[config.mk]
export PLATFORM = ihp-sg13g2
export DESIGN_NAME = uart_tx_ctrl
export DESIGN_NICKNAME = d
export VERILOG_FILES = /design/src/rtl/uart_tx_pkg.sv /design/src/rtl/uart_tx_serializer.sv /design/src/rtl/uart_tx_ctrl.sv
export SDC_FILE = /design/constraint.sdc
export NUM_CORES = 1
export LEC_CHECK = 0
export ABC_CLOCK_PERIOD_IN_PS = 2800
export BUFFER_PORTS_ARGS = -buffer_cell sg13g2_buf_2
export CORE_AREA = 20 20 83 86
export DETAILED_ROUTE_END_ITERATION = 10
export DIE_AREA = 0 0 103 106
export PLACE_DENSITY = 0.72
export REMOVE_ABC_BUFFERS = 1
export SKIP_CTS_REPAIR_TIMING = 1
export SKIP_LAST_GASP = 1
export SLEW_MARGIN = 20
export SYNTH_ARGS = -nofsm -noshare
export SYNTH_HDL_FRONTEND = slang
export SYNTH_HIERARCHICAL = 1
export SYNTH_SLANG_ARGS = --single-unit
export TNS_END_PERCENT = 30
[constraint.sdc]
create_clock -name CLK -period 2.8 [get_ports CLK]
set_clock_uncertainty 0.2 [all_clocks]
set_input_delay 0.14 -clock CLK [delete_from_list [all_inputs] [get_ports CLK]]
set_output_delay 0.14 -clock CLK [all_outputs]
set_load 0.1 [all_outputs]
[src/rtl/uart_tx_pkg.sv]
// Shared definitions for the UART transmit path: output-mux select codes,
// frame sequencer state encodings and parity-type constants.
package uart_tx_pkg;

  localparam logic [1:0] MUX_START = 2'b00;
  localparam logic [1:0] MUX_STOP  = 2'b01;
  localparam logic [1:0] MUX_DATA  = 2'b10;
  localparam logic [1:0] MUX_PAR   = 2'b11;

  localparam logic PAR_EVEN = 1'b0;
  localparam logic PAR_ODD  = 1'b1;

  typedef enum logic [2:0] {
    ST_IDLE   = 3'd0,
    ST_START  = 3'd1,
    ST_DATA   = 3'd2,
    ST_PARITY = 3'd3,
    ST_STOP   = 3'd4
  } tx_state_t;

  // data_xor is the reduction XOR of the byte; odd parity inverts it.
  function automatic logic parity_bit(input logic data_xor, input logic par_typ);
    return data_xor ^ (par_typ == PAR_ODD);
  endfunction

endpackage

[src/rtl/uart_tx_serializer.sv]
// LSB-first shift register with bit counter; ser_done flags the last data bit.
module uart_tx_serializer
  import uart_tx_pkg::*;
#(
  parameter int DATA_WIDTH = 8
) (
  input  logic                  CLK,
  input  logic                  RST,
  input  logic                  load,
  input  logic                  shift_en,
  input  logic [DATA_WIDTH-1:0] load_data,
  output logic                  ser_data,
  output logic                  ser_done
);

  localparam int CNT_W = (DATA_WIDTH > 1) ? $clog2(DATA_WIDTH) : 1;
  localparam logic [CNT_W-1:0] CNT_LAST = CNT_W'(DATA_WIDTH - 1);

  logic [DATA_WIDTH-1:0] shift_reg;
  logic [DATA_WIDTH-1:0] shift_next;
  logic [DATA_WIDTH-1:0] shifted;
  logic [CNT_W-1:0]      cnt_reg;
  logic [CNT_W-1:0]      cnt_next;

  genvar gi;
  generate
    for (gi = 0; gi < DATA_WIDTH; gi++) begin : g_shift
      if (gi == DATA_WIDTH - 1) begin : g_msb
        assign shifted[gi] = 1'b0;
      end else begin : g_low
        assign shifted[gi] = shift_reg[gi+1];
      end
    end
  endgenerate

  assign ser_done = shift_en && (cnt_reg == CNT_LAST);
  assign ser_data = shift_reg[0];

  always_comb begin
    shift_next = shift_reg;
    cnt_next   = cnt_reg;
    if (load) begin
      shift_next = load_data;
      cnt_next   = '0;
    end else if (shift_en) begin
      shift_next = shifted;
      // Wrap to zero on the last bit so the counter is clean for any width.
      cnt_next   = ser_done ? '0 : cnt_reg + 1'b1;
    end
  end

  always_ff @(posedge CLK) begin
    if (!RST) begin
      shift_reg <= '0;
      cnt_reg   <= '0;
    end else begin
      shift_reg <= shift_next;
      cnt_reg   <= cnt_next;
    end
  end

endmodule

[src/rtl/uart_tx_ctrl.sv]
// UART transmit frame sequencer: drives the registered output mux through
// start, LSB-first data, optional parity and stop bits, one bit per CLK.
module uart_tx_ctrl
  import uart_tx_pkg::*;
#(
  parameter int DATA_WIDTH = 8
) (
  input  logic                  CLK,
  input  logic                  RST,
  input  logic [DATA_WIDTH-1:0] P_DATA,
  input  logic                  Data_Valid,
  input  logic                  PAR_EN,
  input  logic                  PAR_TYP,
  output logic [1:0]            mux_sel,
  output logic                  ser_data,
  output logic                  par_bit,
  output logic                  busy
);

  tx_state_t state_reg;
  tx_state_t state_next;

  logic par_en_reg;
  logic par_bit_reg;
  logic accept;
  logic shift_en;
  logic ser_bit;
  logic ser_done;

  uart_tx_serializer #(
    .DATA_WIDTH (DATA_WIDTH)
  ) u_serializer (
    .CLK       (CLK),
    .RST       (RST),
    .load      (accept),
    .shift_en  (shift_en),
    .load_data (P_DATA),
    .ser_data  (ser_bit),
    .ser_done  (ser_done)
  );

  always_ff @(posedge CLK) begin
    if (!RST) begin
      state_reg <= ST_IDLE;
    end else begin
      state_reg <= state_next;
    end
  end

  // Configuration is captured only on accept so mid-frame input changes are inert.
  always_ff @(posedge CLK) begin
    if (!RST) begin
      par_en_reg  <= 1'b0;
      par_bit_reg <= 1'b0;
    end else if (accept) begin
      par_en_reg  <= PAR_EN;
      par_bit_reg <= parity_bit(^P_DATA, PAR_TYP);
    end
  end

  always_comb begin
    state_next = ST_IDLE;
    accept     = 1'b0;
    shift_en   = 1'b0;
    mux_sel    = MUX_STOP;
    busy       = 1'b0;
    ser_data   = 1'b0;
    case (state_reg)
      ST_IDLE: begin
        accept     = Data_Valid;
        state_next = Data_Valid ? ST_START : ST_IDLE;
      end
      ST_START: begin
        mux_sel    = MUX_START;
        busy       = 1'b1;
        state_next = ST_DATA;
      end
      ST_DATA: begin
        mux_sel    = MUX_DATA;
        busy       = 1'b1;
        ser_data   = ser_bit;
        shift_en   = 1'b1;
        if (ser_done) begin
          state_next = par_en_reg ? ST_PARITY : ST_STOP;
        end else begin
          state_next = ST_DATA;
        end
      end
      ST_PARITY: begin
        mux_sel    = MUX_PAR;
        busy       = 1'b1;
        state_next = ST_STOP;
      end
      ST_STOP: begin
        // Back-to-back frames: a request on the stop bit skips idle entirely.
        mux_sel    = MUX_STOP;
        busy       = 1'b1;
        accept     = Data_Valid;
        state_next = Data_Valid ? ST_START : ST_IDLE;
      end
      default: begin
        state_next = ST_IDLE;
      end
    endcase
  end

  assign par_bit = par_bit_reg;

endmodule

==> Yosys cells after proc, flatten, opt, wreduce, memory -nomap -nowiden <==
Cells that the tools add are included.
{ "totals": {"register_bits": 16, "inputBits": 13, "output_inout_bits": 5, "wordCells": 32} }
{ "classes": {"add_sub_neg": 1, "eq_ne": 5, "n_mux": 12, "n_bitwise": 2, "reduce_logical": 7} }
{ "ops": {"columns": ["operator", "n"], "rows": [
  ["8-bit 2-to-1 mux", 2],
  ["3-bit case mux with 4 select lines", 1],
  ["3-bit 2-to-1 mux", 3],
  ["8-bit parity", 1],
  ["3-bit by 2-bit equality test with 1-bit output (second input constant)", 2],
  ["3-bit equality test (second input constant)", 2],
  ["2-bit case mux with 3 select lines", 1],
  ["1-bit 2-to-1 mux", 5],
  ["2-bit OR reduction", 2],
  ["4-bit OR reduction", 1],
  ["3-bit by 1-bit adder with 3-bit output (second input constant)", 1],
  ["3-bit by 1-bit equality test with 1-bit output (second input constant)", 1],
  ["3-bit logical NOT", 1],
  ["2-bit nonzero test", 1],
  ["1-bit logical AND", 1],
  ["1-bit NOT", 1],
  ["1-bit XOR", 1]
]} }

==> Logic depth before layout (Yosys ltp) <==
Gate-level depths: netlist of the first run.
{ "depth": {"word_depth": 5, "depth_mapped": 9} }

==> Modules after synthesis <==
Netlist of the first run, hierarchy kept.
{ "modules_own_cells": {"columns": ["mod", "n_inst", "cells_each", "area_each_um2", "seq_area_each_um2"], "rows": [
  ["uart_tx_serializer", 1, 60, 1023.3, 538.9],
  ["uart_tx_ctrl", 1, 44, 631.4, 244.9]
]} }

==> Least setup slack after synthesis of the first run <==
OpenSTA, ideal clock, no wires.
{ "synth_timing": {"kind": "register -> output", "from": "reg state_reg[0]", "to": "out mux_sel[0]", "arrival_time_ns": 1.040, "path_slack_ns": 1.420, "stages_incl_launch_ff": 3, "cell_sequence": "dfrbpq_1 > nor2b_1 > o21ai_1"} }
{ "synth_between": {"elab_chain_len": 2, "word_cells_on_any_way": 4, "classes_between": "eq/ne (3); mux (1)"} }
{ "synth_rtl": {"columns": ["element", "line", "rtl"], "rows": [
  ["start, declared", "uart_tx_ctrl.sv:20", "tx_state_t state_reg;"],
  ["start signal, assigned", "uart_tx_ctrl.sv:46", "state_reg <= state_next;"],
  ["3-bit by 2-bit equality test with 1-bit output or 3-bit by 1-bit equality test with 1-bit output (tied branches)", "uart_tx_ctrl.sv:68", "case (state_reg)"],
  ["2-bit case mux with 3 select lines *", "uart_tx_ctrl.sv:68", null],
  ["end, declared", "uart_tx_ctrl.sv:14", "output logic [1:0] mux_sel,"]
]} }
Every way passes the cells marked *; elsewhere a longest branch is shown, timed or not.

==> Worst setup path after layout of the first run <==
{ "layout_timing": {"from": "reg state_reg[2]", "to": "out ser_data"} }
{ "layout_between": {"elab_chain_len": 2} }
{ "layout_rtl": {"columns": ["element", "line", "rtl"], "rows": [
  ["3-bit by 2-bit equality test with 1-bit output", "uart_tx_ctrl.sv:68", null],
  ["1-bit 2-to-1 mux", "uart_tx_ctrl.sv:68", null],
  ["end, declared", "uart_tx_ctrl.sv:15", "output logic ser_data,"]
]} }
No other way between the ends.

==> results of run 1 <==
cell type report:
class                   count  area [um^2]
inverters                   6         34.5
fillers                   219         1670
multi-input cells          75          733
repair buffers             34          386
tie cells                  16          116
flip-flops and latches     16          784
clock buffers               5         45.4
placed cells by master (no fill, tap or decap):
cell type / instances
inv_1: 5
dfrbpq_1: 16
buf_1: 5
nand3_1: 2
nor2_2: 1
nand2_1: 4
inv_2: 1
and2_1: 4
buf_2: 22
nand3b_1: 3
nand4_1: 1
nand2b_1: 10
nor2b_1: 2
a21oi_1: 11
nor3_1: 2
xor2_1: 2
o21ai_1: 16
xnor2_1: 9
nor2_1: 8
dlygate4sd3_1: 12
tiehi: 16
metrics by stage:
step                std cells  util (%)
finish                    152      55.6
global route              152      55.6
CTS                       140      50.4
detailed placement        135      49.2
global placement          135      49.2
floorplan                 113         -
how the worst max path moves through the flow:
stage                           endpoint  depth (start not counted)          from  slack [ps]
6_report                        ser_data                          6  state_reg[2]        1150
5_1_grt                         ser_data                          6  state_reg[2]        1040
4_1_cts                         ser_data                          6  state_reg[2]        1160
3_5_place_dp   u_serializer/shift_reg[3]                          8  state_reg[2]        1320
3_3_place_gp   u_serializer/shift_reg[4]                          8  state_reg[2]        1390
2_1_floorplan               state_reg[1]                          8  state_reg[2]        1230
power by group through the flow:
stage	combinational (mW)	clock [mW]	sequential, mW
detailed placement	0.0905	0	0.341
floorplan	0.0593	0	0.347
global placement	0.0890	0	0.340
finish	0.101	0.0873	0.337
CTS	0.0909	0.0904	0.337
global route	0.110	0.0990	0.337
cells in the mapped netlist:
master / number
dfrbpq_1: 16
o21ai_1: 16
a21oi_1: 11
nand2b_1: 10
xnor2_1: 9
nor2_1: 8
inv_1: 5
and2_1: 4
nand2_1: 4
buf_8: 3
nand3b_1: 3
buf_2: 2
nand3_1: 2
nor2b_1: 2
nor3_1: 2
tiehi: 2
xor2_1: 2
inv_2: 1
nand4_1: 1
nor2_2: 1
metal layers:
metal	routed length, um	up-vias	part of all wire [%]	global-route usage, %
Metal2	1730	368	60	10.5
Metal5	0	-	0	0
Metal4	19	0	0.65	0
Metal3	1160	8	40	5.73
Metal1	-	436	-	-
logic make-up after synthesis:
logic type / count (synthesis) / share of synthesized area [%]
xor gates and xnor gates: 11 / 9.65
and+or+nand+nor: 37 / 19.8
other: 2 / 0.877
AOI/OAI and AO/OA: 27 / 14.8
DFF: 16 / 47.4
buffers and inverters: 11 / 7.46
==> summary.md, run 1 <==
| Metric | Value |
|---|---|
| Synth area leaders | dfrbpq_1 47%, o21ai_1 8.8%, xnor2_1 7.9% |
| Crit share post-route | 58.8% |
| Sw Pwr | 0.118 mW |
| Number of synthesis warnings | 4 |
| Sw Ratio | 22.5% |
| Max-fanout violation count | 0 |
| ANT cells | 0 |
| Max clock buf depth | 2 |
| Seq/Total Area, Yosys | 47.4% |
| CTS sink count | 16 |
| Final TNS setup | 0 ps |
| Area leader, netlist | dfrbpq_1 |
| Worst Path Buf+Inv | 3 |
| Final worst slack | 1150 ps |
| Clock transition at the registers of the reported paths | 40 ps |
| Logic pwr share | 19.3% |
| Max stage delay on crit path | 230 ps |
| DIE HEIGHT | 106 um |
| Row Count | 16 |
| Critical path type | register to output port |
| # DRC | 0 |
| H-tree levels | 2 |
| CP Capture Type | output port |
| CTS tree | done |
| IO Port Bufs | 17 |
| Delay-heaviest family, CP | buffers and inverters |
| Hold WS | 94.1 ps |
| Skew-Pair Late Insertion Delay | 190 ps |
| Setup WS pre-CTS | 1320 ps |
| Crit path max fanout | 7 |
| Max Slew Vio Count | 0 |
| Hold/Removal Path Class | register to register |
| Synth top area share | 47.4% |
| Tapcells | 0 |
| FMAX | 608 MHz |
| Required @ worst endpoint | 2460 ps |
| Reg-to-Reg End | u_serializer/shift_reg[7] |
| MaxCap Viol Count | 0 |
| Layout area overhead | 26.9% |
| Initial antenna violation count | 0 |
| Final Critical Period | 1650 ps |
| Cts bufs inserted | 5 |
| Cell internal pwr | 0.407 mW |
| Hold endpoint | state_reg[1] |
| Dpl cell area | 0.00186 mm^2 |
| Clock Power Share | 16.6% |
| First-pass GRT wire length | 4360 um |
| Startpoint types | register |
| Status | finished clean |
| Initial DRT Pass Iterations | 4 |
| Flop2flop setup slack | 1250 ps |
| Vias in the first global route | 767 |
| Max_slew headroom | 90.5% |
| RSZ-0062 raised after global routing | no |
| Drt wl/cell | 19.1 um |
| Worst hold start | state_reg[2] |
| Synth Instances | 104 |
| Final hold vios | 0 |
| Initial Util | 43.8% |
| Core area | 0.00377 mm^2 |
| Die area | 0.0109 mm^2 |
| Slew at the pin with the worst max-slew slack | 239 ps |
| Routed vias/inst | 5.34 |
| Slowest-stage cell, CP | nor2_1 |
| Nets | 167 |
| Reg2reg start | state_reg[2] |
| Flop pwr share | 64.1% |
| Placer Congestion | 0.493 |
| Yosys reg bits | 16 |
| Die X-Extent | 103 um |
| Max reg flops | 8 |
| Largest net degree at the start of global routing | 9 |
| DR iter-0 viols | 42 |
| Hold Path Stages | 1 |
| Final Instance Area | 0.00210 mm^2 |
| Post-Synthesis Cell Area | 0.00165 mm^2 |
| Share of layout cells above drive strength 1 | 15.8% |
| Setup violations, final | 0 |
| Leak Pwr | 114 nW |
| R2r worst-path depth | 7 |
| Crit-path cells | inv_1 -> nand2_1 -> nor2_1 -> buf_1 -> and2_1 -> buf_2 |
| Critical Path AT | 1310 ps |
| Top-Level Pins | 18 |
| Total design power | 0.525 mW |
| Vias | 812 |
| Grt ovf | 0 |
| CTS root buf | buf_2 |
| Syn_area_per_cell | 15.9 um^2 |
| Maximum VDD drop | 2.39 mV |
| Post-DP HPWL | 2210 um |
| Pwr/cell area | 250 mW/mm^2 |
| Final ANT Viol Nets | 0 |
| Routed wire length | 2910 um |
| Total Routing Usage GR | 3.87% |
| Distinct cells, synth | 20 |
Power figures use the tool's default switching activity.
==> inputs of run 2 (changes only) <==
--- a/config.mk
+++ b/config.mk
@@ -5,7 +5,7 @@
 export SDC_FILE = /design/constraint.sdc
 export NUM_CORES = 1
 export LEC_CHECK = 0
-export ABC_CLOCK_PERIOD_IN_PS = 2800
+export ABC_CLOCK_PERIOD_IN_PS = 1600
 export BUFFER_PORTS_ARGS = -buffer_cell sg13g2_buf_2
 export CORE_AREA = 20 20 83 86
 export DETAILED_ROUTE_END_ITERATION = 10
==> constraint.sdc (replaced) <==
create_clock -name CLK -period 1.6 [get_ports CLK]
set_clock_uncertainty 0.2 [all_clocks]
set_input_delay 0.08 -clock CLK [delete_from_list [all_inputs] [get_ports CLK]]
set_output_delay 0.08 -clock CLK [all_outputs]
set_load 0.1 [all_outputs]
==> run 2 against run 1 <==
Register-to-register slack got worse by 980 ps. Sequential share of layout area decreased by 0.097 points. Cell count increased by 0.66%. Critical endpoint unchanged. Non-clock buffer count increased by 1. Critical path type unchanged.
==> summary.md, run 2 (same netlist as run 1, synthesis figures left out) <==
| Metric | Value |
|---|---|
| Hold WS | 91.0 ps (-3.17 ps) |
| Core area | 0.00377 mm^2 (unchanged) |
| Layout area overhead | 27.2% |
| Post-DP HPWL | 2140 um (-3.1%) |
| Die area | 0.0109 mm^2 (unchanged) |
| H-tree levels | 2 (unchanged) |
| Drt wl/cell | 18.8 um (-1.8%) |
| Startpoint types | register |
| Max-fanout violation count | 0 (unchanged) |
| CTS tree | done |
| Skew-Pair Late Insertion Delay | 190 ps (about the same) |
| First-pass GRT wire length | 4490 um (+2.8%) |
| Max_slew headroom | 91.4% (+0.92 points) |
| Sw Ratio | 22.5% (about the same) |
| Cts bufs inserted | 5 (unchanged) |
| Leak Pwr | 113 nW (-0.97%) |
| Flop pwr share | 64.1% (about the same) |
| Clock transition at the registers of the reported paths | 50 ps (about the same) |
| Clock Power Share | 16.4% (-0.2 points) |
| Vias in the first global route | 798 (+4.0%) |
| Crit path from | state_reg[1] |
| Final Instance Area | 0.00210 mm^2 (+0.26%) |
| Max Used Layer | Metal4 |
| Final ANT Viol Nets | 0 (unchanged) |
| Routed wire length | 2870 um (-1.2%) |
| CTS sink count | 16 (unchanged) |
| Final hold vios | 0 (unchanged) |
| Hold/Removal Path Class | register to register |
| Commonest non-fill, non-tap cell in the layout | buf_2 |
| Max clock buf depth | 2 (unchanged) |
| Slew at the pin with the worst max-slew slack | 216 ps (-23.2 ps) |
| Dpl cell area | 0.00187 mm^2 (+0.78%) |
| RSZ-0062 raised after global routing | no |
| Share of layout cells above drive strength 1 | 16.3% (+0.55 points) |
| CP Capture Type | output port |
| Placer Congestion | 0.491 (-0.43%) |
| Logic pwr share | 19.5% (+0.2 points) |
| Reg2reg start | state_reg[1] |
| Routed vias/inst | 5.24 (-2.0%) |
| Crit share post-route | 90.1% |
| Initial antenna violation count | 0 (unchanged) |
| Sw Pwr | 0.207 mW (+75%) |
| MaxCap Viol Count | 0 (unchanged) |
| Row Count | 16 (unchanged) |
| DIE HEIGHT | 106 um (unchanged) |
| Tapcells | 0 (unchanged) |
| R2r worst-path depth | 7 (unchanged) |
| Cell internal pwr | 0.712 mW (+75%) |
| Nets | 168 (+0.60%) |
| Final worst slack | 159 ps (-995 ps) |
| Grt ovf | 0 (unchanged) |
| Maximum VDD drop | 4.91 mV (+110%) |
| Most frequent cells in the layout | 22 x buf_2, 16 x o21ai_1, 16 x dfrbpq_1, 16 x tiehi |
| Critical path type | register to output port |
| Wire length on Metal2 | 1700 um (-1.8%) |
| Pwr/cell area | 437 mW/mm^2 (+74%) |
| Critical Path AT | 1160 ps (-150 ps) |
| WL Metal3 | 1150 um (-0.26%) |
| Flop2flop setup slack | 270 ps (-980 ps) |
| Setup violations, final | 0 (unchanged) |
| Final TNS setup | 0 ps (unchanged) |
| Total Routing Usage GR | 3.94% (+0.067 points) |
| Status | finished clean |
| Top-Level Pins | 18 (unchanged) |
| Max Slew Vio Count | 0 (unchanged) |
| Initial DRT Pass Iterations | 4 (unchanged) |
| Metal4 WL | 18 um (-5.3%) |
| Finished Core Util | 55.8% (+0.14 points) |
| Die X-Extent | 103 um (unchanged) |
| DP Cell Count | 137 (+1.5%) |
| Largest net degree at the start of global routing | 9 (unchanged) |
| Final Critical Period | 1440 ps |
| Required @ worst endpoint | 1320 ps (-1140 ps) |
| Vias | 801 (-1.4%) |
| IO Port Bufs | 17 (unchanged) |
| FMAX | 694 MHz |
| # DRC | 0 (unchanged) |
| CTS root buf | buf_2 |
| Initial Util | 43.8% (unchanged) |
| Total design power | 0.919 mW (+75%) |
| CP Capture Point | ser_data |
| Max reg flops | 8 (unchanged) |
| DR iter-0 viols | 28 (-33%) |
| ANT cells | 0 (unchanged) |
| Final Non-Filler Cells | 153 (+0.66%) |
| Setup WS pre-CTS | 269 ps (-1050 ps) |
| Crit path max fanout | 8 (+1) |
| Reg-to-Reg End | u_serializer/shift_reg[5] |
## run 2: cell count changes in the layout (fill, tap and decap cells not counted)
cell           previous run  this run
buf_1                     5         6
buf_4                     0         1
dlygate4sd3_1            12        11
## run 2: how the worst min path moves through the flow
stage	startpoint	depth (start not counted)	slack [ps]	end
after floorplan	RST	2	-30	state_reg[0]
after global placement	PAR_EN	3	60	par_en_reg
after detailed placement	Data_Valid	3	60	state_reg[0]
after CTS	Data_Valid	3	-140	state_reg[0]
after global routing	par_en_reg	2	130	state_reg[0]
final	state_reg[2]	1	90	state_reg[1]
## run 2: power groups by stage
stage,sequential [mW],clock (mW),combinational [mW]
2_1_floorplan,0.607,0,0.104
3_3_place_gp,0.596,0,0.156
3_5_place_dp,0.597,0,0.159
4_1_cts,0.589,0.157,0.160
5_1_grt,0.590,0.171,0.193
6_report,0.589,0.151,0.179
## run 2: area by class of cell
class                   instances  area [um^2]
inverters                       6         34.5
multi-input cells              75          733
clock buffers                   5         45.4
flip-flops and latches         16          784
fillers                       220         1670
repair buffers                 35          392
tie cells                      16          116
## run 2: critical path, stage by stage (launching register included)
cell      delay (ps)
dfrbpq_1         260
nand2_1          120
nor2_1           100
buf_2            130
buf_1            100
and2_1           100
buf_4            160
## run 2: routing by layer
| layer | vias to the layer above | GRT usage (%) |
|---|---|---|
| Metal2 | 358 | 10.9 |
| Metal1 | 435 | - |
| Metal5 | - | 0 |
| Metal4 | 0 | 0 |
| Metal3 | 8 | 5.66 |
==> inputs of run 3 (changes only) <==
--- a/config.mk
+++ b/config.mk
@@ -5,12 +5,13 @@
 export SDC_FILE = /design/constraint.sdc
 export NUM_CORES = 1
 export LEC_CHECK = 0
+export ABC_AREA = 1
 export ABC_CLOCK_PERIOD_IN_PS = 1600
 export BUFFER_PORTS_ARGS = -buffer_cell sg13g2_buf_2
 export CORE_AREA = 20 20 83 86
 export DETAILED_ROUTE_END_ITERATION = 10
 export DIE_AREA = 0 0 103 106
-export PLACE_DENSITY = 0.72
+export PLACE_DENSITY = 0.76
 export REMOVE_ABC_BUFFERS = 1
 export SKIP_CTS_REPAIR_TIMING = 1
 export SKIP_LAST_GASP = 1
==> run 3 against run 2 <==
The flow now finishes with violations (negative hold slack). Fmax grew 1.5%. Global-route usage grew 0.82 points. Synthesized cell count rose by 25%. Worst setup slack improved by 22 ps. Combinational power hardly changed. Clock-buffer cell count stayed put. Utilization increased by 2.3 points. Cell count is 14% higher. First-iteration DRC count rose to 3.1 times the previous value. Power decreased by 0.72%. Flip-flop and latch count did not move.
==> summary.md, run 3 <==
| Metric | Value |
|---|---|
| Sw Ratio | 23.1% (+0.55 points) |
| Area leader, netlist | dfrbpq_1 |
| Post-DP HPWL | 2540 um (+19%) |
| ANT cells | 0 (unchanged) |
| Max-fanout violation count | 0 (unchanged) |
| Final TNS setup | 0 ps (unchanged) |
| Skew-Pair Late Insertion Delay | 200 ps (about the same) |
| Max_slew headroom | 91.3% (-0.15 points) |
| Most frequent cells in the layout | 34 x nand2_1, 22 x buf_2, 16 x dfrbpq_1, 16 x tiehi, 14 x inv_1 |
| IO Port Bufs | 17 (unchanged) |
| H-tree levels | 2 (unchanged) |
| DR iter-0 viols | 86 (+210%) |
| Violated checks | negative hold slack |
| Placer Congestion | 0.526 (+7.1%) |
| Leak Pwr | 107 nW (-5.7%) |
| Distinct cells, synth | 21 (+5.0%) |
| # DRC | 0 (unchanged) |
| Sw Pwr | 0.210 mW (+1.7%) |
| Share of layout cells above drive strength 1 | 20.0% (+3.7 points) |
| Initial Util | 47.5% (+3.7 points) |
| Startpoint types | register |
| Commonest non-fill, non-tap cell in the layout | nand2_1 |
| Routed vias/inst | 5.01 (-4.3%) |
| Reg2reg start | state_reg[1] |
| Final Non-Filler Cells | 175 (+14%) |
| Crit path max fanout | 8 (unchanged) |
| Final hold vios | 1 (+1) |
| Cell internal pwr | 0.702 mW (-1.4%) |
| Most frequent cells after synthesis | 34 x nand2_1, 16 x dfrbpq_1, 15 x inv_1, 9 x a21oi_1, 9 x nor2b_1 |
| RSZ-0062 raised after global routing | no |
| Drt wl/cell | 18.3 um (-2.5%) |
| Maximum VDD drop | 6.67 mV (+36%) |
| Slew at the pin with the worst max-slew slack | 219 ps (+3.66 ps) |
| Synth area leaders | dfrbpq_1 44%, nand2_1 14%, a21oi_1 4.6% |
| Yosys reg bits | 16 (unchanged) |
| Vias in the first global route | 878 (+10%) |
| Required @ worst endpoint | 1450 ps (+130 ps) |
| Hold/Removal Path Class | input pin to register |
| Total Routing Usage GR | 4.76% (+0.82 points) |
| CTS tree | done |
| Total design power | 0.912 mW (-0.72%) |
| Synth Instances | 130 (+25%) |
| Initial antenna violation count | 0 (unchanged) |
| Row Count | 16 (unchanged) |
| Multi-input gate area | 820 um^2 (+12%) |
| Crit share post-route | 88.7% (-1.4 points) |
| Max Used Layer | Metal4 |
| Flop pwr share | 64.0% (about the same) |
| Initial DRT Pass Iterations | 4 (unchanged) |
| MaxCap Viol Count | 0 (unchanged) |
| Tapcells | 0 (unchanged) |
| Dominant synthesized flop cell | dfrbpq_1 |
| DP Cell Count | 161 (+18%) |
| Max clock buf depth | 2 (unchanged) |
| First-pass GRT wire length | 5510 um (+23%) |
| DIE HEIGHT | 106 um (unchanged) |
| Die X-Extent | 103 um (unchanged) |
| Syn_area_per_cell | 13.8 um^2 (-13%) |
| Core area | 0.00377 mm^2 (unchanged) |
| Reg-to-Reg End | state_reg[2] |
| Final Critical Period | 1420 ps (-21.6 ps) |
| Metal4 WL | 55 um (+210%) |
| Final ANT Viol Nets | 0 (unchanged) |
| Grt ovf | 0 (unchanged) |
| Max Slew Vio Count | 0 (unchanged) |
| Vias | 877 (+9.5%) |
| Wire length on Metal2 | 1760 um (+3.7%) |
| Storage cell area | 784 um^2 (unchanged) |
| Status | finished, violations left |
| Worst hold start | P_DATA[2] |
| CTS root buf | buf_2 |
| Post-Synthesis Cell Area | 0.00179 mm^2 (+8.4%) |
| Critical Path AT | 1270 ps (+110 ps) |
| Hold WS | -14.3 ps (-105 ps) |
| Critical path type | register to register |
| Max reg flops | 8 (unchanged) |
| WL Metal3 | 1390 um (+20%) |
| CTS sink count | 16 (unchanged) |
| R2r worst-path depth | 10 (+3) |
| Seq/Total Area, Yosys | 43.7% (-3.7 points) |
| Synth top area share | 43.7% (-3.7 points) |
| FMAX | 704 MHz (+1.5%) |
| Layout area overhead | 22.0% |
| Fill cells | 223 (+1.4%) |
| Hold Path Stages | 5 (+4) |
| Cts bufs inserted | 5 (unchanged) |
| Pwr/cell area | 417 mW/mm^2 (-4.6%) |
| Die area | 0.0109 mm^2 (unchanged) |
| Setup violations, final | 0 (unchanged) |
| Clock transition at the registers of the reported paths | 50 ps (about the same) |
| Number of synthesis warnings | 4 (unchanged) |
| CP Capture Type | register |
| Flop2flop setup slack | 180 ps (-90 ps) |
| Logic pwr share | 19.5% (about the same) |
| Most frequent cell after synthesis | nand2_1 |
| Clock Power Share | 16.5% (about the same) |
| Hold endpoint | u_serializer/shift_reg[2] |
| Nets | 190 (+13%) |
| Largest net degree at the start of global routing | 9 (unchanged) |
| Top-Level Pins | 18 (unchanged) |
| Routed wire length | 3200 um (+11%) |
==> run 3: kinds of logic (layout without fill, tap and decap cells) <==
| group | count (synthesis) | in the layout | synth area share [%] |
|---|---|---|---|
| simple gates | 74 | 74 | 35.0 |
| xor+xnor | 5 | 5 | 4.04 |
| other cells | 2 | 16 | 0.809 |
| buf+inv | 20 | 51 | 9.81 |
| flops | 16 | 16 | 43.7 |
| compound gates | 13 | 13 | 6.67 |
==> run 3: critical path, stage by stage (launching register included) <==
cell	delay (ps)
dfrbpq_1	220
inv_1	70
nor2_2	60
nand2_1	90
inv_2	90
nand2_1	100
nor2b_1	100
nand2_1	80
inv_1	70
a21oi_1	70
nor4_1	120
==> run 3: layer usage <==
metal,vias up,GRT usage (%)
Metal1,487,-
Metal2,376,13.1
Metal3,14,6.85
Metal4,0,0
Metal5,-,0
==> run 3: power by group through the flow <==
stage | combinational, mW | clock, mW | sequential (mW)
finish | 0.178 | 0.151 | 0.584
global route | 0.196 | 0.173 | 0.585
CTS | 0.163 | 0.156 | 0.583
detailed placement | 0.163 | 0 | 0.591
global placement | 0.159 | 0 | 0.590
floorplan | 0.112 | 0 | 0.597
==> run 3: cell type report <==
type / count / share of cell area [%]
clock buffers: 5 / 2.07
flip-flops and latches: 16 / 35.8
repair buffers: 28 / 14.4
inverters: 18 / 4.97
multi-input cells: 92 / 37.4
tie cells: 16 / 5.30
==> run 3: how the worst max path moves through the flow <==
stage,slack [ps],end,cells past startpoint,startpoint
floorplan,-160,state_reg[1],5,state_reg[2]
global placement,240,state_reg[2],10,state_reg[1]
detailed placement,150,state_reg[2],10,state_reg[1]
CTS,120,state_reg[2],10,state_reg[1]
global route,7,state_reg[2],10,state_reg[1]
finish,180,state_reg[2],10,state_reg[1]
==> run 3: through the flow <==
step,setup slack (ps),instance area (um^2),utilization (%)
CTS,119,2040,54.1
finish,181,2190,58.0
floorplan,-160,1830,-
detailed placement,154,2000,52.9
global route,7.01,2190,58.0
global placement,235,2000,52.9
